==> config.mk <==
export PLATFORM = ihp-sg13g2
export DESIGN_NAME = zsdram_port_sched
export DESIGN_NICKNAME = d
export VERILOG_FILES = /design/src/rtl/zsdram_pkg.sv /design/src/rtl/zrr_pick.sv /design/src/rtl/zsdram_port_sched.sv
export SDC_FILE = /design/constraint.sdc
export NUM_CORES = 1
export LEC_CHECK = 0
export BUFFER_PORTS_ARGS = -buffer_cell sg13g2_buf_4
export CAP_MARGIN = 20
export CORE_UTILIZATION = 51
export CTS_BUF_LIST = sg13g2_buf_8
export DETAILED_ROUTE_END_ITERATION = 12
export GPL_ROUTABILITY_DRIVEN = 0
export PLACE_DENSITY_LB_ADDON = 0.25
export SETUP_SLACK_MARGIN = 0.15
export SYNTH_ARGS = -nofsm -noshare
export SYNTH_HDL_FRONTEND = slang
export SYNTH_SLANG_ARGS = --single-unit
==> constraint.sdc <==
create_clock -name clk -period 3.49 [get_ports clk]
set_clock_uncertainty 0.15 [all_clocks]
set_input_delay 0.1745 -clock clk [delete_from_list [all_inputs] [get_ports clk]]
set_output_delay 0.1745 -clock clk [all_outputs]
set_load 0.02 [all_outputs]
==> src/rtl/zsdram_pkg.sv <==
// Shared definitions for the SDRAM port scheduler and its helpers.
// Contents: engine request/done encodings, scheduler state encoding,
// burst width and the default SDRAM address width.
package zsdram_pkg;

    // Four 16-bit words per engine burst.
    localparam int unsigned BURST_W = 64;

    // bank(2) + row(13) + col(9)
    localparam int unsigned AW_DEFAULT = 24;

    // Engine request / done bit positions: [1] write, [0] read.
    localparam logic [1:0] ENG_WR = 2'b10;
    localparam logic [1:0] ENG_RD = 2'b01;

    typedef enum logic [1:0] {
        StIdle  = 2'd0,
        StIssue = 2'd1,
        StDone  = 2'd2
    } sched_state_e;

endpackage

==> src/rtl/zrr_pick.sv <==
// Combinational round-robin picker.
// Searches req_i upward starting at ptr_i+1 (wrapping modulo N) and returns the
// first requester found.
//   req_i   : request vector
//   ptr_i   : index of the most recent winner
//   gnt_o   : one-hot grant, zero when nothing requests
//   idx_o   : index of the granted bit
//   valid_o : high when any request was found
module zrr_pick #(
    parameter int unsigned N = 4
) (
    input  logic [N-1:0]          req_i,
    input  logic [$clog2(N)-1:0]  ptr_i,
    output logic [N-1:0]          gnt_o,
    output logic [$clog2(N)-1:0]  idx_o,
    output logic                  valid_o
);

    localparam int unsigned IW = $clog2(N);

    logic [IW-1:0] cand;

    always_comb begin
        gnt_o   = '0;
        idx_o   = '0;
        valid_o = 1'b0;
        cand    = '0;
        // i = N wraps back to ptr_i itself, so a lone requester re-wins.
        for (int unsigned i = 1; i <= N; i++) begin
            cand = IW'((32'(ptr_i) + i) % N);
            if (!valid_o && req_i[cand]) begin
                valid_o     = 1'b1;
                gnt_o[cand] = 1'b1;
                idx_o       = cand;
            end
        end
    end

endmodule

==> src/rtl/zsdram_port_sched.sv <==
// Round-robin scheduler sharing one 4-word-burst SDRAM engine among NPORT
// requesters (display fetch, drawing, scrolling, page/self-test writers).
// One request is latched per grant, the engine request is held until the
// matching done (or the watchdog expires), then a one-cycle done/err pulse is
// returned to the owning port.
//   clk, rst_n   : SDRAM-domain clock, async active-low reset
//   en           : low blocks new grants (in-flight burst is unaffected)
//   iPortMask    : per-port eligibility
//   iReq/iWrite  : per-port request level and direction (1 = write)
//   iAddr        : per-port address, port k at [k*AW +: AW]
//   iWrData      : per-port 64-bit write burst
//   oDone/oErr   : one-cycle completion / watchdog-abort pulse per port
//   oRdData      : read burst, valid while oDone is high
//   oGrant       : one-hot owner, zero when idle
//   oBusy        : high whenever not idle
//   oEngReq      : [1] write, [0] read request to the engine
//   oEngAddr     : latched address, oEngWrData: latched write burst
//   iEngDone     : [1] write done, [0] read done; iEngRdData: read burst
module zsdram_port_sched
    import zsdram_pkg::*;
#(
    parameter int unsigned NPORT = 4,
    parameter int unsigned AW    = AW_DEFAULT,
    parameter int unsigned TMO   = 1023
) (
    input  logic                       clk,
    input  logic                       rst_n,
    input  logic                       en,
    input  logic [NPORT-1:0]           iPortMask,
    input  logic [NPORT-1:0]           iReq,
    input  logic [NPORT-1:0]           iWrite,
    input  logic [NPORT*AW-1:0]        iAddr,
    input  logic [NPORT*BURST_W-1:0]   iWrData,
    output logic [NPORT-1:0]           oDone,
    output logic [NPORT-1:0]           oErr,
    output logic [BURST_W-1:0]         oRdData,
    output logic [NPORT-1:0]           oGrant,
    output logic                       oBusy,
    output logic [1:0]                 oEngReq,
    output logic [AW-1:0]              oEngAddr,
    output logic [BURST_W-1:0]         oEngWrData,
    input  logic [1:0]                 iEngDone,
    input  logic [BURST_W-1:0]         iEngRdData
);

    localparam int unsigned PW = $clog2(NPORT);
    localparam int unsigned CW = $clog2(TMO + 1);

    sched_state_e         state_q, state_d;
    logic [PW-1:0]        ptr_q, ptr_d;
    logic [NPORT-1:0]     grant_q, grant_d;
    logic                 wr_q, wr_d;
    logic [AW-1:0]        addr_q, addr_d;
    logic [BURST_W-1:0]   wdata_q, wdata_d;
    logic [CW-1:0]        cnt_q, cnt_d;
    logic [1:0]           eng_req_q, eng_req_d;
    logic [NPORT-1:0]     done_q, done_d;
    logic [NPORT-1:0]     err_q, err_d;
    logic [BURST_W-1:0]   rd_q, rd_d;

    logic [NPORT-1:0]     eligible;
    logic [NPORT-1:0]     pick_gnt;
    logic [PW-1:0]        pick_idx;
    logic                 pick_valid;
    logic                 eng_match;

    assign eligible = iReq & iPortMask;

    zrr_pick #(
        .N (NPORT)
    ) u_pick (
        .req_i   (eligible),
        .ptr_i   (ptr_q),
        .gnt_o   (pick_gnt),
        .idx_o   (pick_idx),
        .valid_o (pick_valid)
    );

    // Only the done bit matching the latched direction counts.
    assign eng_match = wr_q ? iEngDone[1] : iEngDone[0];

    always_comb begin
        state_d   = state_q;
        ptr_d     = ptr_q;
        grant_d   = grant_q;
        wr_d      = wr_q;
        addr_d    = addr_q;
        wdata_d   = wdata_q;
        cnt_d     = cnt_q;
        eng_req_d = eng_req_q;
        rd_d      = rd_q;
        done_d    = '0;
        err_d     = '0;

        unique case (state_q)
            StIdle: begin
                if (en && pick_valid) begin
                    grant_d   = pick_gnt;
                    ptr_d     = pick_idx;
                    wr_d      = iWrite[pick_idx];
                    addr_d    = iAddr[pick_idx*AW +: AW];
                    wdata_d   = iWrData[pick_idx*BURST_W +: BURST_W];
                    cnt_d     = '0;
                    eng_req_d = iWrite[pick_idx] ? ENG_WR : ENG_RD;
                    state_d   = StIssue;
                end
            end
            StIssue: begin
                cnt_d = cnt_q + CW'(1);
                // A done arriving in the timeout cycle still completes normally.
                if (eng_match) begin
                    eng_req_d = '0;
                    done_d    = grant_q;
                    if (!wr_q) begin
                        rd_d = iEngRdData;
                    end
                    state_d = StDone;
                end else if (cnt_d == CW'(TMO)) begin
                    eng_req_d = '0;
                    err_d     = grant_q;
                    state_d   = StDone;
                end
            end
            StDone: begin
                grant_d = '0;
                state_d = StIdle;
            end
            default: begin
                state_d = StIdle;
            end
        endcase
    end

    always_ff @(posedge clk or negedge rst_n) begin
        if (!rst_n) begin
            state_q   <= StIdle;
            ptr_q     <= PW'(NPORT - 1);
            grant_q   <= '0;
            wr_q      <= 1'b0;
            addr_q    <= '0;
            wdata_q   <= '0;
            cnt_q     <= '0;
            eng_req_q <= '0;
            done_q    <= '0;
            err_q     <= '0;
            rd_q      <= '0;
        end else begin
            state_q   <= state_d;
            ptr_q     <= ptr_d;
            grant_q   <= grant_d;
            wr_q      <= wr_d;
            addr_q    <= addr_d;
            wdata_q   <= wdata_d;
            cnt_q     <= cnt_d;
            eng_req_q <= eng_req_d;
            done_q    <= done_d;
            err_q     <= err_d;
            rd_q      <= rd_d;
        end
    end

    assign oDone      = done_q;
    assign oErr       = err_q;
    assign oRdData    = rd_q;
    assign oGrant     = grant_q;
    assign oBusy      = (state_q != StIdle);
    assign oEngReq    = eng_req_q;
    assign oEngAddr   = addr_q;
    assign oEngWrData = wdata_q;

endmodule

==> metrics.csv <==
metric,value,unit
drt pass-1 iters,6,
final net count,1802,
multiplexer share of the synthesized area,35.6,%
max-fanout violation count,1,
clk sinks,181,
f_max,438,MHz
vias in the first global route,9310,
dominant combinational cell family by area after synthesis,multiplexers,
post-synthesis simple-gate area fraction,3.48,%
cells after synthesis,608,
ys flop type,dfrbpq_1,
syn_nets,1041,
pin count of the biggest net entering global routing,17,
Synth Register Bits,181,
Max-Cap Viols,0,
outcome,finished with violations,
Worst EP required,3530,ps
die area,48400,um2
final wirelength,58800,um
setup repair bufs after CTS,0,
worst skew pair latency,300,ps
port buffer count,599,
Starting Density,52.1,%
post-DR wirelength/cell,42.6,um
CP Capture Type,flop,
worst setup path class,in2reg,
setup TNS,0,ps
Unique masters post-synth,28,
root buf cell,buf_8,
fin crit period,2280,ps
Top Ports,600,
fillers,990,
violated checks,fanout limit,
Final Hold Fails,0,
initial antenna violation count,0,
Area Growth Syn to Fin,60.3,%
final setup violation count,0,
"count leader, synth",dfrbpq_1,
Worst Tran Pin Value,562,ps
XOR/XNOR Fraction of Synth Area,0.0833,%
max-slew violations,0,
DPL Wire Length,46400,um
setup ws final,1210,ps
Core ar.,33400,um2
Std-Cell Rows,48,
total power divided by cell area,361,nW/um2
HP Class,in2reg,
DR DRC count,0,
worst rel slew slack,77.6,%
post-synthesis compound-gate area fraction,2.76,%
Yosys top cell by area,dfrbpq_1,
startpoint types,primary input,
hold slack,49.9,ps
synth warn,1,
via count,8292,
DIE WIDTH,220,um
htree depth,5,
cts bufs inserted,49,
Starting DRT DRC Count,539,
vias per cell,6.02,
top cell type's share of synthesized area,50.9,%
"critical path fanouts, max",8,
layout cell share with drive strength beyond 1,47.5,%
Global Route Usage Sum,15.7,%
Commonest cells post-synth,"dfrbpq_1 (181), mux2_1 (157), mux4_1 (88)",
RSZ-0062 raised after global routing,no,
"Arr. time, crit path",2320,ps
Well-Tap Cells,0,
Final Cycle Share,65.4,%
Syn Area/Cell,28.7,um2
Netlist Area Pre-Place,17400,um2
die height,220,um
CTS tree,built,
Synth area leaders,"dfrbpq_1 (51%), mux4_1 (19%), mux2_1 (16%)",
clock buffer depth,3,
Pleak,692,nW
sequential cell area fraction in the yosys report,50.9,%
clock slew at reported path FFs,30,ps
post-place setup slack,1220,ps
global-route wire length before repair,82100,um
Antenna Nets Post-Route,0,
total grt overflow,0,
VDD IR max,0.00493,V
antenna cells,0,
==> report_power, final <==
part | switching, mW | internal, mW | total, mW
logic | 1.65 | 2.25 | 3.90
clock network | 0.623 | 1.04 | 1.66
registers | 0.420 | 4.11 | 4.53
==> cell type report <==
cell class                 count  area [um2]  share of cell area (%)
inverter                      18        99.8                   0.357
clock buffer                  49        1160                    4.14
timing repair buffer         757       10500                    37.4
sequential                   181        8870                    31.7
multi-input combinational    362        7300                    26.1
clock inverter                11        59.9                   0.214
==> cell families (layout without fill, tap and decap cells) <==
kind of cell | count (synthesis) | in the layout
AOI/OAI and AO/OA | 45 | 45
xor gates and xnor gates | 1 | 1
buffers and inverters | 65 | 835
DFF | 181 | 181
muxes | 245 | 245
and+or+nand+nor | 71 | 71
==> final timing paths <==
| path | from | to | slack [ps] | cells after the start |
|---|---|---|---|---|
| worst max register to register | ptr_q[1] | oEngWrData[24] | 1250 | 9 |
| worst min-delay path | iWrite[3] | oEngReq[0] | 50 | 4 |
| worst max-delay path | iReq[3] | oEngWrData[24] | 1210 | 10 |
| worst min register to register | oEngReq[1] | oEngReq[1] | 140 | 2 |
| max in group asynchronous | rst_n | oRdData[61] | 1820 | 6 |
| min in group asynchronous | rst_n | oEngAddr[18] | 320 | 2 |
==> routing by layer <==
metal   track usage (%)  wire (um)
Metal2             38.4      30500
Metal3             25.6      27100
Metal4            0.200       1120
Metal5                0          0
==> metrics by stage <==
| step | area [um2] | power (mW) | utilization (%) | std cells |
|---|---|---|---|---|
| 6_report | 27900 | 10.1 | 83.6 | 1378 |
| 5_1_grt | 27900 | 10.4 | 83.6 | 1378 |
| 4_1_cts | 27900 | 10.0 | 83.6 | 1378 |
| 3_5_place_dp | 25600 | 8.30 | 76.6 | 1251 |
| 3_3_place_gp | 25600 | 8.23 | 76.6 | 1251 |
| 2_1_floorplan | 17400 | 6.63 | - | 608 |
==> cell usage in the layout (no fill, tap or decap), types with 2 or more instances in the layout <==
master / count
nor3_1: 8
buf_1: 86
buf_4: 599
mux2_1: 157
buf_2: 5
and2_1: 13
nand2b_1: 4
o21ai_1: 16
dfrbpq_1: 181
mux4_1: 88
a21oi_1: 4
nand3_1: 6
nand3b_1: 3
inv_1: 28
nand4_1: 2
buf_8: 49
nand2_1: 17
a21o_1: 9
nor2b_1: 2
dlygate4sd3_1: 67
a221oi_1: 2
a22oi_1: 13
nor2_1: 14
==> sequential cells by signal, summed over array words and instances, names as in the netlist <==
register	flops
oEngWrData	64
oRdData	64
oEngAddr	24
cnt_q	10
oDone	4
oErr	4
oGrant	4
oEngReq	2
ptr_q	2
state_q	2
wr_q	1
==> repair_timing <==
action	CTS	global route
resized for setup	0	0
hold buffers	67	0
setup endpoints to repair	0	0
hold endpoints to repair	66	0
==> critical path, cell delays in order <==
cell and delay, ps:
dlygate4sd3_1 360, buf_4 110, nand3b_1 140, a21o_1 150
a221oi_1 390, buf_2 250, buf_1 220, buf_1 230
mux4_1 180, mux2_1 110
No activity file was read; power rests on OpenSTA's default activity.
